**config.mk**
```make
export PLATFORM = asap7
export DESIGN_NAME = uart_alu_frame_engine
export DESIGN_NICKNAME = d
export VERILOG_FILES = /design/src/rtl/uart_alu_frame_engine.sv
export SDC_FILE = /design/constraint.sdc
export NUM_CORES = 1
export LEC_CHECK = 0
export BUFFER_PORTS_ARGS = -buffer_cell BUFx2_ASAP7_75t_R
export CORE_UTILIZATION = 60
export CORNER = BC
export CTS_BUF_LIST = BUFx2_ASAP7_75t_R
export CTS_CLUSTER_DIAMETER = 20
export DETAILED_ROUTE_END_ITERATION = 12
export GPL_TIMING_DRIVEN = 0
export PLACE_DENSITY = 0.8
export SYNTH_ARGS = -nofsm -noshare
export SYNTH_HDL_FRONTEND = slang
export SYNTH_SLANG_ARGS = --single-unit
```
**constraint.sdc**
```tcl
# times in ps, capacitances in fF
create_clock -name clk -period 1523 [get_ports clk]
set_input_delay 76.15 -clock clk [delete_from_list [all_inputs] [get_ports clk]]
set_output_delay 76.15 -clock clk [all_outputs]
set_load 1 [all_outputs]
```
**src/rtl/uart_alu_frame_engine.sv**
```systemverilog
// Request/response frame engine between UART RX and TX: parses opcode and operands, runs ADD/SUB/MUL/DIV, returns status + result.
// Optional macro FRAME_CHECKSUM_EN adds an XOR checksum byte to both request and response frames.
module uart_alu_frame_engine #(
  parameter int unsigned OPW         = 8,
  parameter logic [7:0]  REQ_SOF     = 8'h0C,
  parameter logic [7:0]  REQ_EOF     = 8'hFF,
  parameter logic [7:0]  RSP_SOF     = 8'h20,
  parameter logic [7:0]  RSP_EOF     = 8'h0A,
  parameter int unsigned TIMEOUT_CYC = 100000
) (
  input  logic        clk,
  input  logic        reset,
  input  logic [7:0]  rx_data,
  input  logic        rx_valid,
  output logic [7:0]  tx_data,
  output logic        tx_start,
  input  logic        tx_done,
  output logic        busy,
  output logic        frame_err,
  output logic [15:0] frame_cnt,
  output logic [7:0]  drop_cnt
);
  localparam int unsigned NB  = OPW / 8;
  localparam int unsigned RW  = 2 * OPW;
  localparam int unsigned TW  = (TIMEOUT_CYC > 1) ? $clog2(TIMEOUT_CYC + 1) : 1;
  localparam int unsigned DCW = $clog2(OPW + 1);
`ifdef FRAME_CHECKSUM_EN
  localparam int unsigned NRSP = 2 * NB + 4;
`else
  localparam int unsigned NRSP = 2 * NB + 3;
`endif

  localparam logic [7:0] OP_ADD = 8'd1;
  localparam logic [7:0] OP_SUB = 8'd2;
  localparam logic [7:0] OP_MUL = 8'd3;
  localparam logic [7:0] OP_DIV = 8'd4;

  typedef enum logic [3:0] {
    S_IDLE, S_OPC, S_OPA, S_OPB, S_CHK, S_END, S_EXEC, S_RSP, S_WAIT
  } state_t;

  state_t           state_q, state_d;
  logic [7:0]       opc;
  logic [OPW-1:0]   a, b;
  logic [2:0]       bcnt;
  logic [TW-1:0]    idle_cnt;
  logic [OPW-1:0]   div_rem, div_quo;
  logic [DCW-1:0]   div_cnt;
  logic [7:0]       status;
  logic [RW-1:0]    rsp_sr;
  logic [3:0]       idx;
  logic             ck_ok;
`ifdef FRAME_CHECKSUM_EN
  logic [7:0]       rx_ck, rsp_ck, res_ck_c;
`endif

  logic             in_frame_c, timeout_c, last_byte_c, last_rsp_c;
  logic             div_run_c, div_busy_c, div_ge_c;
  logic [OPW:0]     div_sh_c, div_sub_c, sub_c;
  logic [7:0]       status_c, rsp_byte_c;
  logic [RW-1:0]    res_c;
  logic             issue_c, err_c, eof_ok_c, done_c;

  assign in_frame_c  = (state_q == S_OPC) || (state_q == S_OPA) || (state_q == S_OPB) ||
                       (state_q == S_CHK) || (state_q == S_END);
  assign timeout_c   = (TIMEOUT_CYC != 0) && in_frame_c && !rx_valid &&
                       (idle_cnt == TW'(TIMEOUT_CYC - 1));
  assign last_byte_c = (bcnt == 3'(NB - 1));
  assign last_rsp_c  = (idx == 4'(NRSP - 1));
  assign div_run_c   = (opc == OP_DIV) && (b != '0) && ck_ok;
  assign div_busy_c  = div_run_c && (div_cnt != DCW'(OPW));
  // Restoring divider step: shift one dividend bit into the partial remainder
  assign div_sh_c    = {div_rem, div_quo[OPW-1]};
  assign div_sub_c   = div_sh_c - {1'b0, b};
  assign div_ge_c    = !div_sub_c[OPW];
  assign sub_c       = {1'b0, a} - {1'b0, b};

  always_ff @(posedge clk or negedge reset) begin
    if (!reset) state_q <= S_IDLE;
    else        state_q <= state_d;
  end

  always_comb begin
    state_d = state_q;
    case (state_q)
      S_IDLE: if (rx_valid && rx_data == REQ_SOF) state_d = S_OPC;
      S_OPC:  if (rx_valid) state_d = S_OPA;
      S_OPA:  if (rx_valid && last_byte_c) state_d = S_OPB;
`ifdef FRAME_CHECKSUM_EN
      S_OPB:  if (rx_valid && last_byte_c) state_d = S_CHK;
      S_CHK:  if (rx_valid) state_d = S_END;
`else
      S_OPB:  if (rx_valid && last_byte_c) state_d = S_END;
`endif
      S_END:  if (rx_valid) state_d = (rx_data == REQ_EOF) ? S_EXEC : S_IDLE;
      S_EXEC: if (!div_busy_c) state_d = S_RSP;
      S_RSP:  state_d = S_WAIT;
      S_WAIT: if (tx_done) state_d = last_rsp_c ? S_IDLE : S_RSP;
      default: state_d = S_IDLE;
    endcase
    if (timeout_c) state_d = S_IDLE;
  end

  always_comb begin
    issue_c  = 1'b0;
    err_c    = 1'b0;
    eof_ok_c = 1'b0;
    done_c   = 1'b0;
    case (state_q)
      S_END: begin
        if (rx_valid && rx_data == REQ_EOF) eof_ok_c = 1'b1;
        if (rx_valid && rx_data != REQ_EOF) err_c    = 1'b1;
      end
      S_RSP:  issue_c = 1'b1;
      S_WAIT: if (tx_done && last_rsp_c) done_c = 1'b1;
      default: ;
    endcase
    if (timeout_c) err_c = 1'b1;
  end

  // Status/result selection; a checksum error overrides every opcode
  always_comb begin
    status_c = 8'h00;
    res_c    = '0;
    if (!ck_ok) status_c = 8'h04;
    else begin
      case (opc)
        OP_ADD: res_c = RW'(a) + RW'(b);
        OP_SUB: res_c = {{(OPW-1){sub_c[OPW]}}, sub_c};
        OP_MUL: res_c = RW'(a) * RW'(b);
        OP_DIV: begin
          if (b == '0) status_c = 8'h02;
          else         res_c    = {div_quo, div_rem};
        end
        default: status_c = 8'h01;
      endcase
    end
  end

`ifdef FRAME_CHECKSUM_EN
  always_comb begin
    res_ck_c = status_c;
    for (int i = 0; i < int'(2 * NB); i++) res_ck_c = res_ck_c ^ res_c[i*8 +: 8];
  end
`endif

  always_comb begin
    rsp_byte_c = RSP_EOF;
    if (idx == 4'd0)                 rsp_byte_c = RSP_SOF;
    else if (idx == 4'd1)            rsp_byte_c = status;
    else if (idx <= 4'(2 * NB + 1))  rsp_byte_c = rsp_sr[RW-1 -: 8];
`ifdef FRAME_CHECKSUM_EN
    else if (idx == 4'(2 * NB + 2))  rsp_byte_c = rsp_ck;
`endif
  end

  always_ff @(posedge clk or negedge reset) begin
    if (!reset) begin
      tx_data   <= '0;
      tx_start  <= 1'b0;
      busy      <= 1'b0;
      frame_err <= 1'b0;
      frame_cnt <= '0;
      drop_cnt  <= '0;
    end else begin
      tx_start  <= issue_c;
      frame_err <= err_c;
      if (issue_c) tx_data <= rsp_byte_c;
      if (eof_ok_c)    busy <= 1'b1;
      else if (done_c) busy <= 1'b0;
      if (done_c) frame_cnt <= frame_cnt + 16'd1;
      if (busy && rx_valid && drop_cnt != 8'hFF) drop_cnt <= drop_cnt + 8'd1;
    end
  end

  always_ff @(posedge clk or negedge reset) begin
    if (!reset) begin
      opc      <= '0;
      a        <= '0;
      b        <= '0;
      bcnt     <= '0;
      idle_cnt <= '0;
      div_rem  <= '0;
      div_quo  <= '0;
      div_cnt  <= '0;
      status   <= '0;
      rsp_sr   <= '0;
      idx      <= '0;
      ck_ok    <= 1'b0;
`ifdef FRAME_CHECKSUM_EN
      rx_ck    <= '0;
      rsp_ck   <= '0;
`endif
    end else begin
      idle_cnt <= (in_frame_c && !rx_valid) ? idle_cnt + 1'b1 : '0;
      case (state_q)
        S_IDLE: if (rx_valid && rx_data == REQ_SOF) begin
          bcnt  <= '0;
          ck_ok <= 1'b1;
`ifdef FRAME_CHECKSUM_EN
          rx_ck <= '0;
`endif
        end
        S_OPC: if (rx_valid) begin
          opc <= rx_data;
`ifdef FRAME_CHECKSUM_EN
          rx_ck <= rx_ck ^ rx_data;
`endif
        end
        S_OPA: if (rx_valid) begin
          a    <= OPW'({a, rx_data});
          bcnt <= last_byte_c ? 3'd0 : bcnt + 3'd1;
`ifdef FRAME_CHECKSUM_EN
          rx_ck <= rx_ck ^ rx_data;
`endif
        end
        S_OPB: if (rx_valid) begin
          b    <= OPW'({b, rx_data});
          bcnt <= last_byte_c ? 3'd0 : bcnt + 3'd1;
`ifdef FRAME_CHECKSUM_EN
          rx_ck <= rx_ck ^ rx_data;
`endif
        end
`ifdef FRAME_CHECKSUM_EN
        S_CHK: if (rx_valid) ck_ok <= (rx_data == rx_ck);
`endif
        S_END: if (eof_ok_c) begin
          div_rem <= '0;
          div_quo <= a;
          div_cnt <= '0;
        end
        S_EXEC: begin
          if (div_busy_c) begin
            div_rem <= div_ge_c ? div_sub_c[OPW-1:0] : div_sh_c[OPW-1:0];
            div_quo <= {div_quo[OPW-2:0], div_ge_c};
            div_cnt <= div_cnt + 1'b1;
          end else begin
            status <= status_c;
            rsp_sr <= res_c;
            idx    <= '0;
`ifdef FRAME_CHECKSUM_EN
            rsp_ck <= res_ck_c;
`endif
          end
        end
        S_RSP: if (idx >= 4'd2 && idx <= 4'(2 * NB + 1)) rsp_sr <= {rsp_sr[RW-9:0], 8'h00};
        S_WAIT: if (tx_done && !last_rsp_c) idx <= idx + 4'd1;
        default: ;
      endcase
    end
  end

endmodule

```
# After elaboration in Yosys (flattened, before gate mapping)
# Index checks and enable logic that the tools add are counted.
# totals
elab_cells	160
regBits	132
# op_classes
n_reduce_logical	43
n_eq_ne	34
addsub	9
multipliers	1
n_lt_le_gt_ge	2
n_bitwise	1
n_mux	51
# op_table
operator	n
$mux 16	4
$mux 8	8
$pmux 16 s4	1
$mux 4	12
$pmux 16 s2	1
$pmux 4 s8	1
$pmux 8 s2	2
$eq 4x3->1 const B	5
$mux 3	6
$add 17x1->17 const B	1
$eq 17x17->1 const B	1
$mux 17	1
$add 16x1->16 const B	1
$eq 8x2->1 const B	2
$mul 8x8->16	1
$ne 8x8->1 const B	2
$pmux 4 s2	2
$ne 3x3->1 const B	5
$logic_and 1x1->1	14
$ne 2x2->1 const B	6
$reduce_and 3->1	4
$mux 1	10
$reduce_and 2->1	5
$reduce_bool 2->1	5
other kinds (31)	41

# Depth between registers and ports, before layout
# Gate-level depths: netlist (run 1).
# logic_depth
ltp_word	9
depth_mapped	19
depth_no_buf	19

# Worst setup path after synthesis (run 1)
# No wires, ideal clock.
# synth_path
path_type	reg2reg
start	reg b[3]
end	reg rsp_sr[15]
arrival_time_ps	492.2
path_stages_with_launch	20
required_time_ps	1507.9
path_slack_ps	1015.7
path_cell_list	DFFASRHQNx1 > BUFx2 > OR4x1 > INVx1 > FAx1 > XNOR2x2 > FAx1 > FAx1 > INVx1 > MAJx2 > INVx1 > FAx1 > MAJx2 > MAJx2 > AO221x1 > OA21x2 > OR4x1 > AO221x1 > OA211x2 > AOI21x1
# synth_via
elab_chain_cells	6
elab_cells_between_ends	14
classes_between	add/sub: 1; mul: 1; eq/ne: 1; mux: 5; reduce/logical: 6
# synth_rtl
element	line	source
start: declaration	44	logic [OPW-1:0] a, b;
start signal: assignment	218	b <= OPW'({b, rx_data});
parallel branches: the longest is 6 deep, another holds $mul 8x8->16	--	
end signal: assignment	239	rsp_sr <= res_c;
end signal: assignment	246	S_RSP: if (idx >= 4'd2 && idx <= 4'(2 * NB + 1)) rsp_sr <= {rsp_sr[RW-9:0], 8'h00};
end: declaration	50	logic [RW-1:0] rsp_sr;
# Several ways; the timed one is not identified. The select of a mux whose other input is x is not followed.
# A chain may end at the register's enable or synchronous reset.

# Final worst setup path (run 1)
# Ends and elaborated chain as after synthesis.

==> results of run 1 <==
-- layer usage --
| metal | vias up | track usage (%) |
|---|---|---|
| M4 | 53 | 2.89 |
| M3 | 638 | 22.3 |
| M7 | - | 0 |
| M2 | 5275 | 27.9 |
| M5 | 0 | 2.15 |
| M6 | 0 | 0 |
| M1 | 3477 | - |
-- critical path, cell delays in order, from the launching register on --
cell	delay (ps)
DFFASRHQNx1	66
BUFx2	36
OR4x1	30
INVx1	11
FAx1	42
XNOR2x2	33
FAx1	50
FAx1	34
INVx1	12
MAJx2	24
INVx1	12
FAx1	18
MAJx2	25
MAJx2	22
AO221x1	21
OA21x2	16
OR4x1	24
AO221x1	20
OA211x2	28
AOI21x1	10
-- sequential cells by signal, summed over array words and instances (netlist names), 8 cells and up --
name / count
rsp_sr: 16
idle_cnt: 17
opc: 8
b: 8
div_rem: 8
tx_data: 8
div_quo: 8
drop_cnt: 8
a: 8
frame_cnt: 16
-- power by group through the flow --
stage | registers (µW) | clock network [µW] | logic, µW
after floorplan | 153 | 0 | 638
after global placement | 156 | 0 | 698
after detailed placement | 156 | 0 | 705
after CTS | 153 | 68.7 | 706
after global routing | 155 | 73.0 | 734
final | 153 | 68.6 | 703
-- final timing paths --
path                                     to  cells after the start  slack, ps
worst min register to register    rsp_sr[7]                      1         38
min in group clk                       b[1]                      2         31
worst max register to register   rsp_sr[15]                     19        970
worst min-delay path            drop_cnt[1]                      1         17
max in group asynchronous          tx_start                      3       1382
worst max-delay path             rsp_sr[15]                     19        970
-- cells in the final DEF, fill, tap and decap left out, drive strengths merged, types with 13 or more instances in the layout --
cell type  netlist  routed
OA21            30      30
OR4             20      20
OA211           33      33
OR3             34      34
AND4            20      20
OAI22           13      13
FA              49      49
NAND2           40      40
AND2            26      26
MAJ             16      16
TIEHI            1     127
NOR2            78      78
OR2             48      48
BUF             53     119
DFFASRHQN      127     127
XNOR2           61      61
OAI21           27      27
AND3            38      38
AO21            77      77
INV            156     169
-- kinds of logic (layout without fill, tap and decap cells) --
kind of cell / Yosys count / count (layout) / share of synthesized area (%)
flops: 127 / 127 / 35.7
compound gates: 212 / 212 / 17.3
xor+xnor: 72 / 72 / 8.59
simple gates: 317 / 317 / 21.3
other cells: 1 / 127 / 0.0325
fa+ha+maj: 65 / 65 / 8.99
buf+inv: 209 / 288 / 7.96
-- through the flow --
stage | hold slack (ps) | util [%] | instance area [µm²] | setup slack [ps]
floorplan | 36.2 | - | 140 | 1016
global placement | 37.8 | 66.3 | 147 | 985
detailed placement | 38.1 | 66.6 | 147 | 981
CTS | 20.2 | 67.6 | 150 | 975
global route | 14.3 | 67.6 | 150 | 953
finish | 17.1 | 67.6 | 150 | 970
-- final cells by class --
type                    count  area share (%)
clock inverters            13           0.614
tie cells                 127            3.71
inverters                 156            4.56
repair buffers             48            2.68
multi-input cells         666            50.6
plain buffers              53            2.60
well taps                 110            2.14
clock buffers              18           0.877
flip-flops and latches    127            32.2
==> flow_metrics.py, run 1 <==
metrics = {
    "run_status": {
        "status": "completed",
    },
    "clock_network": {
        "cts.reportedPaths.clkPinSlew_ps": 27,
        "cts_max_level": 4,
        "cts_resized": 0,
        "cts_buffer_depth": 2,
        "cts_setup_buffers": 0,
        "cts_tree": "done",
        "clock_latency_ps": 61,
        "ctsHoldBuffers": 0,
        "cts.sinks": 127,
        "numCtsBuffers": 17,
        "root_buffer": "BUFx2",
    },
    "power_and_ir_drop": {
        "powerDensity_nw_per_um2": 6180,
        "totalPowerFinal_uw": 925,
        "netSwitchingPower_uw": 430,
        "comb_power_share_pct": 76.0,
        "clkPwrFrac_pct": 7.4,
        "power_frac_seq_pct": 16.5,
        "ir_worst_vdd_uv": 3050,
        "p_leak_uw": 0.0833,
        "power.share.switching_pct": 46.5,
        "internal-power_uw": 495,
    },
    "worst_setup_path": {
        "startpoint": "b[3]",
        "path_max_fanout": 10,
        "cp-end-kind": "flop",
        "crit_type": "flop to flop",
        "r2r-start": "b[3]",
        "cp_data_required_time_ps": 1569,
        "arrival_ps": 599,
        "cp-start-kind": "flop",
    },
    "final_layout": {
        "multi_input_area_um2": 75.8,
        "nNetsFinal": 1257,
        "final-seq-area_um2": 48.1,
        "area.growth.synth_to_final_pct": 11.1,
        "drive_gt1_share_pct": 30.5,
        "fin_cells": 1318,
        "n_antenna_cell": 0,
        "fillers": 1200,
    },
    "route": {
        "top_layer": "M5",
        "drc": 0,
        "ant_nets": 0,
        "wl_per_cell_um": 1.93,
        "wl_m2_um": 886,
        "drt_iter0_drc": 290,
        "avgViaCountPerCell": 7.16,
        "vias": 9443,
        "detailroute.wirelength.m4_um": 340,
        "detail_route.first_pass.iterations": 4,
        "wl_um": 2540,
        "m3RoutedLength_um": 1260,
    },
    "global_routing": {
        "grt_use_total_pct": 11.3,
        "grt_max_degree": 52,
        "overflow": 0,
        "grt_pass1_wl_um": 4200,
        "grt_pass1_vias": 8664,
    },
    "synth": {
        "synth_top_area_cell": "DFFASRHQNx1",
        "synth.most_common_cell": "INVx1",
        "synth_top_area_share_pct": 35.7,
        "synth_cell_types": 34,
        "syn_area_per_cell_um2": 0.134,
        "yosys_warnings": 1,
        "syn_inst": 1003,
        "synth-seq-cells": 127,
        "syn-cell-area_um2": 135,
        "synth_area_leaders": "DFFASRHQNx1 36%, FAx1 7.4%, XNOR2x2 7.1%, INVx1 5.1%, NOR2x1 5.1%",
        "ys_seq_area_share_pct": 35.7,
        "synth_ff_type": "DFFASRHQNx1",
        "ys_async_sr_fraction_pct": 100,
        "synth.top_cells.by_count": "156 x INVx1, 127 x DFFASRHQNx1, 78 x NOR2x1, 77 x AO21x1, 60 x XNOR2x2",
    },
    "floorplan": {
        "core-area_um2": 221,
        "fp.dieW_um": 17.0,
        "dieArea_um2": 288,
        "die_y_um": 17.0,
        "num_rows": 55,
        "pin_count": 47,
        "initial_core_util_pct": 60.8,
    },
    "min_path": {
        "holdCritPathClass": "input port to asynchronous set/reset pin",
    },
    "placement": {
        "gp_congestion": 0.573,
        "hpwl_um": 1980,
        "dp_cells": 1287,
        "port_buffers": 46,
    },
    "sta": {
        "finalCritPeriodShare_pct": 36.3,
        "setup_viol": 0,
        "max_slew.worst_pin.slew_ps": 99.3,
        "clock_skew_ps": 6.99,
        "slew_viol_final": 0,
        "rsz0062_at_grt": "false",
        "maxClockFrequency_ghz": 1.81,
        "hold_viol": 0,
        "relSlewSlack_pct": 69.0,
        "min_period_ps": 553,
        "finalSetupTns_ps": 0,
    },
    "run": {
        "maxCapViolations": 0,
    },
}
(Power assumes the default switching activity.)
==> run 2, diff against run 1 <==
clock period = 535 ps   (was 1523 ps; I/O delays follow)
==> flow_metrics.py, run 2 (synthesized netlist as in run 1, its figures left out) <==
metrics = {
    "global_routing": {
        "grt_max_degree": 52,
        "grt_use_total_pct": 11.4,
        "grt_pass1_wl_um": 4270,
        "overflow": 0,
        "grt_pass1_vias": 8783,
    },
    "placement": {
        "gp_congestion": 0.573,
        "port_buffers": 46,
        "place_ws_ps": -7.37,
        "hpwl_um": 1980,
        "dpl-instance-area_um2": 147,
    },
    "sta": {
        "relSlewSlack_pct": 65.1,
        "min_period_ps": 524,
        "setup_viol": 0,
        "fin_hold_ws_ps": 2.31,
        "fin_ws_ps": 11.1,
        "finalCritPeriodShare_pct": 97.9,
        "max_slew.worst_pin.slew_ps": 112,
        "maxClockFrequency_ghz": 1.91,
        "clock_skew_ps": 7.67,
        "hold_viol": 0,
        "slew_viol_final": 0,
    },
    "worst_setup_path": {
        "crit_slowest_cell": "DFFASRHQNx1",
        "path_max_fanout": 10,
        "worstReg2RegEnd": "rsp_sr[15]",
        "path_cells": "BUFx6f -> OR4x1 -> INVx1 -> FAx1 -> XNOR2x2 -> FAx1 -> FAx1 -> INVx1 -> MAJx2 -> INVx1 -> FAx1 -> MAJx2 -> MAJx2 -> AO221x1 -> OA21x2 -> OR4x1 -> AO221x1 -> OA211x2 -> AOI21x1",
        "crit_type": "flop to flop",
        "cp-start-kind": "flop",
        "cp-end-kind": "flop",
        "r2r_slack_ps": 11,
        "max_stage_delay_ps": 59,
        "cp_data_required_time_ps": 581,
        "r2r-start": "a[1]",
        "path_delay_family": "adder cells",
        "rr_worst_depth": 19,
        "worst-path-buf-inv": 4,
        "crit_top_cell": "FAx1",
        "arrival_ps": 570,
    },
    "clock_network": {
        "cts_max_level": 4,
        "cts_tree": "done",
        "clock_latency_ps": 62,
        "cts_buffer_depth": 2,
        "cts.reportedPaths.clkPinSlew_ps": 28,
        "cts.sinks": 127,
        "root_buffer": "BUFx2",
        "numCtsBuffers": 17,
    },
    "route": {
        "drc": 0,
        "ant_nets": 0,
        "wl_per_cell_um": 1.93,
        "wl_um": 2600,
        "wl_m2_um": 905,
        "drt_iter0_drc": 273,
        "avgViaCountPerCell": 7.16,
        "detailroute.wirelength.m4_um": 333,
        "detail_route.first_pass.iterations": 4,
        "vias": 9660,
        "m3RoutedLength_um": 1320,
    },
    "final_layout": {
        "final_area_um2": 152,
        "n_antenna_cell": 0,
        "area.growth.synth_to_final_pct": 13.0,
        "drive_gt1_share_pct": 32.3,
        "largest_register": "idle_cnt",
        "layout_common_cells": "156 x INVx1, 138 x BUFx2, 127 x DFFASRHQNx1, 127 x TIEHIx1, 78 x NOR2x1",
        "largest_reg_flops": 17,
        "nNetsFinal": 1289,
        "fin_util_pct": 68.7,
        "layout.cells.most_common": "INVx1",
        "reg_top3": "idle_cnt x17, frame_cnt x16, rsp_sr x16",
    },
    "floorplan": {
        "pin_count": 47,
        "num_rows": 55,
        "initial_core_util_pct": 60.8,
        "core-area_um2": 221,
        "fp.dieW_um": 17.0,
        "dieArea_um2": 288,
        "die_y_um": 17.0,
    },
    "power_and_ir_drop": {
        "totalPowerFinal_uw": 2660,
        "powerDensity_nw_per_um2": 17500,
        "ir_worst_vdd_uv": 8720,
        "p_leak_uw": 0.0851,
    },
    "run": {
        "maxCapViolations": 0,
    },
    "run_status": {
        "status": "completed",
    },
    "min_path": {
        "holdCritPathClass": "input port to asynchronous set/reset pin",
    },
}
==> run 2: cell type report <==
type,count,area [µm²]
Buffer,51,3.83
Clock buffer,18,1.31
Clock inverter,13,0.919
Fill cell,1174,69.2
Inverter,156,6.82
Multi-Input combinational cell,666,75.8
Sequential cell,127,48.1
Tap cell,110,3.21
Tie cell,127,5.55
Timing Repair Buffer,82,6.58
==> run 2: worst max path at each step <==
| stage | depth (start not counted) | startpoint | end | slack (ps) |
|---|---|---|---|---|
| 4_1_cts | 19 | a[1] | rsp_sr[15] | 0.3 |
| 3_3_place_gp | 19 | b[3] | rsp_sr[15] | -3 |
| 2_1_floorplan | 19 | b[3] | rsp_sr[15] | 28 |
| 3_5_place_dp | 19 | b[3] | rsp_sr[15] | -7 |
| 6_report | 19 | a[1] | rsp_sr[15] | 11 |
| 5_1_grt | 19 | a[1] | rsp_sr[15] | -1 |
==> run 2: repair_timing <==
item                       in CTS  in global routing
setup endpoints to repair       3                  6
hold buffers                   22                  6
pin swaps                       0                  7
setup buffers                   1                  5
gates cloned                    0                  0
gates resized for setup         0                  4
hold endpoints to repair       58                  6
==> run 2: routing by layer <==
metal | vias to the layer above | global-route usage (%) | share of wire, %
M2 | 5400 | 27.9 | 35
M1 | 3540 | - | -
M3 | 663 | 23.2 | 51
M5 | 0 | 2.05 | 1.8
M6 | 0 | 0 | 0
M4 | 57 | 2.90 | 13
M7 | - | 0 | 0
==> run 2: power breakdown <==
| group | internal (µW) | switching, µW | total, µW |
|---|---|---|---|
| clock network | 56.0 | 140 | 196 |
| logic | 1000 | 1030 | 2030 |
| registers | 366 | 66.2 | 433 |
| total | 1430 | 1240 | 2660 |
==> run 2: through the flow <==
stage | TNS, ps | std cells
after detailed placement | -8.78 | 1287
final | 0 | 1350
after floorplan | 0 | 1129
after global routing | -1.48 | 1350
after CTS | 0 | 1341
after global placement | -3.28 | 1285
==> run 2: worst reg2reg max path, stage delays in order (launching register included) <==
cell and delay [ps]:
DFFASRHQNx1 59, BUFx6f 25, OR4x1 31, INVx1 11
FAx1 42, XNOR2x2 32, FAx1 46, FAx1 32
INVx1 12, MAJx2 25, INVx1 11, FAx1 19
MAJx2 25, MAJx2 22, AO221x1 21, OA21x2 16
OR4x1 24, AO221x1 20, OA211x2 28, AOI21x1 10
==> run 3, diff against run 2 <==
BUFFER_PORTS_ARGS = -buffer_cell BUFx4_ASAP7_75t_R   (was -buffer_cell BUFx2_ASAP7_75t_R)
==> flow_metrics.py, run 3 (synthesized netlist as in run 1, its figures left out) <==
metrics = {
    "clock_network": {
        "cts.sinks": 127,
        "cts_tree": "done",
        "cts_buffer_depth": 2,
        "cts.reportedPaths.clkPinSlew_ps": 30,
        "cts_max_level": 4,
        "root_buffer": "BUFx2",
        "clock_latency_ps": 62,
        "numCtsBuffers": 17,
    },
    "global_routing": {
        "grt_pass1_vias": 8621,
        "grt_pass1_wl_um": 4250,
        "overflow": 0,
        "grt_use_total_pct": 11.4,
        "grt_max_degree": 128,
    },
    "route": {
        "m3RoutedLength_um": 1330,
        "top_layer": "M6",
        "wl_um": 2630,
        "wl_m2_um": 923,
        "detail_route.first_pass.iterations": 4,
        "detailroute.wirelength.m4_um": 322,
        "wl_per_cell_um": 1.95,
        "drc": 0,
        "avgViaCountPerCell": 7.19,
        "drt_iter0_drc": 257,
        "ant_nets": 0,
        "vias": 9677,
    },
    "worst_setup_path": {
        "crit_type": "flop to flop",
        "path_cells": "BUFx2 -> OR2x2 -> FAx1 -> FAx1 -> XOR2x2 -> FAx1 -> MAJx2 -> INVx1 -> FAx1 -> MAJx2 -> MAJx2 -> AO221x1 -> OA21x2 -> OR4x1 -> AO221x1 -> OA211x2 -> AOI21x1",
        "cp_data_required_time_ps": 581,
        "path_delay_family": "adder cells",
        "max_stage_delay_ps": 57,
        "crit_slowest_cell": "FAx1",
        "r2r-start": "a[2]",
        "arrival_ps": 571,
        "worst-path-buf-inv": 2,
        "startpoint": "a[2]",
        "path_max_fanout": 10,
        "cp-end-kind": "flop",
        "cp-start-kind": "flop",
        "crit_top_cell": "FAx1",
    },
    "sta": {
        "fin_ws_ps": 10.5,
        "maxClockFrequency_ghz": 1.91,
        "slew_viol_final": 13,
        "clock_skew_ps": 7.46,
        "finalCritPeriodShare_pct": 98.0,
        "min_period_ps": 525,
        "max_slew.worst_pin.slew_ps": 326,
        "finalSetupTns_ps": 0,
        "setup_viol": 0,
        "fin_hold_ws_ps": -3.90,
        "relSlewSlack_pct": -2.02,
        "hold_viol": 1,
    },
    "power_and_ir_drop": {
        "comb_power_share_pct": 76.4,
        "totalPowerFinal_uw": 2710,
        "p_leak_uw": 0.0860,
        "powerDensity_nw_per_um2": 17700,
        "ir_worst_vdd_uv": 9400,
        "power_frac_seq_pct": 15.8,
        "power.share.switching_pct": 46.2,
        "netSwitchingPower_uw": 1250,
        "internal-power_uw": 1460,
        "clkPwrFrac_pct": 7.8,
    },
    "run_status": {
        "violations": "negative hold slack, max-slew violations",
        "status": "complete, but fails checks",
    },
    "floorplan": {
        "die_y_um": 17.0,
        "num_rows": 55,
        "core-area_um2": 221,
        "initial_core_util_pct": 60.8,
        "dieArea_um2": 288,
        "pin_count": 47,
        "fp.dieW_um": 17.0,
    },
    "placement": {
        "gp_congestion": 0.576,
        "place_ws_ps": -8.48,
        "dpl-instance-area_um2": 148,
        "hpwl_um": 1950,
        "port_buffers": 46,
    },
    "final_layout": {
        "nNetsFinal": 1284,
        "reg_top3": "idle_cnt x17, frame_cnt x16, rsp_sr x16",
        "layout_common_cells": "156 x INVx1, 127 x DFFASRHQNx1, 127 x TIEHIx1, 85 x BUFx2, 78 x NOR2x1",
        "largest_register": "idle_cnt",
        "n_antenna_cell": 0,
        "layout.cells.most_common": "INVx1",
        "largest_reg_flops": 17,
        "area.growth.synth_to_final_pct": 13.6,
        "final_area_um2": 153,
        "drive_gt1_share_pct": 32.1,
    },
    "run": {
        "maxCapViolations": 0,
    },
    "min_path": {
        "holdCritPathClass": "input port to asynchronous set/reset pin",
    },
}
[run 3: changes by cell type in the layout (fill, tap and decap cells not counted), sizes merged]
cell,change
CKINVDC,+1
INV,-1
BUF,-5
[run 3: cell type report]
class                      instances  area (µm²)
fill                            1193        68.3
sequential                       127        48.1
multi-input combinational        666        75.8
buffer                            51        3.82
tie                              127        5.55
inverter                         156        6.82
tap                              110        3.21
timing repair buffer              77        7.07
clock buffer                      18        1.31
clock inverter                    13        1.31
[run 3: power by group through the flow]
stage | Clock (µW) | Combinational (µW) | Sequential (µW)
CTS | 211 | 2030 | 431
global placement | 0 | 2000 | 443
detailed placement | 0 | 2020 | 444
finish | 211 | 2070 | 429
global route | 223 | 2150 | 433
floorplan | 0 | 1820 | 435
[run 3: timing repair]
| item | 4_1_cts | 5_1_grt |
|---|---|---|
| gates resized for setup | 0 | 5 |
| pin swaps | 2 | 4 |
| endpoints found under the setup margin | 3 | 6 |
| hold buffers | 18 | 5 |
| setup buffers | 2 | 6 |
| endpoints found under the hold margin | 25 | 11 |
| gates cloned | 0 | 0 |
[run 3: path summary, 6_finish.rpt]
| path | end | slack, ps | depth (start not counted) |
|---|---|---|---|
| setup / recovery | rsp_sr[15] | 10 | 17 |
| hold / removal | drop_cnt[1] | -4 | 2 |
| setup reg to reg | rsp_sr[15] | 10 | 17 |
| hold reg to reg | rsp_sr[7] | 38 | 1 |
| max in group asynchronous | rsp_sr[4] | 439 | 2 |
| min in group clk | a[4] | 4 | 4 |
[run 3: per-stage QoR]
step | hold slack, ps | util [%] | instances
CTS | 2.93 | 68.8 | 1336
floorplan | 9.85 | - | 1129
detailed placement | 38.0 | 66.9 | 1285
global route | -0.239 | 69.1 | 1345
global placement | 37.8 | 66.9 | 1285
finish | -3.90 | 69.1 | 1345
[run 3: metal layers]
layer | vias to the layer above | track usage, %
M7 | - | 0
M6 | 0 | 0
M5 | 2 | 2.18
M4 | 63 | 2.50
M3 | 688 | 22.8
M2 | 5395 | 28.5
M1 | 3529 | -
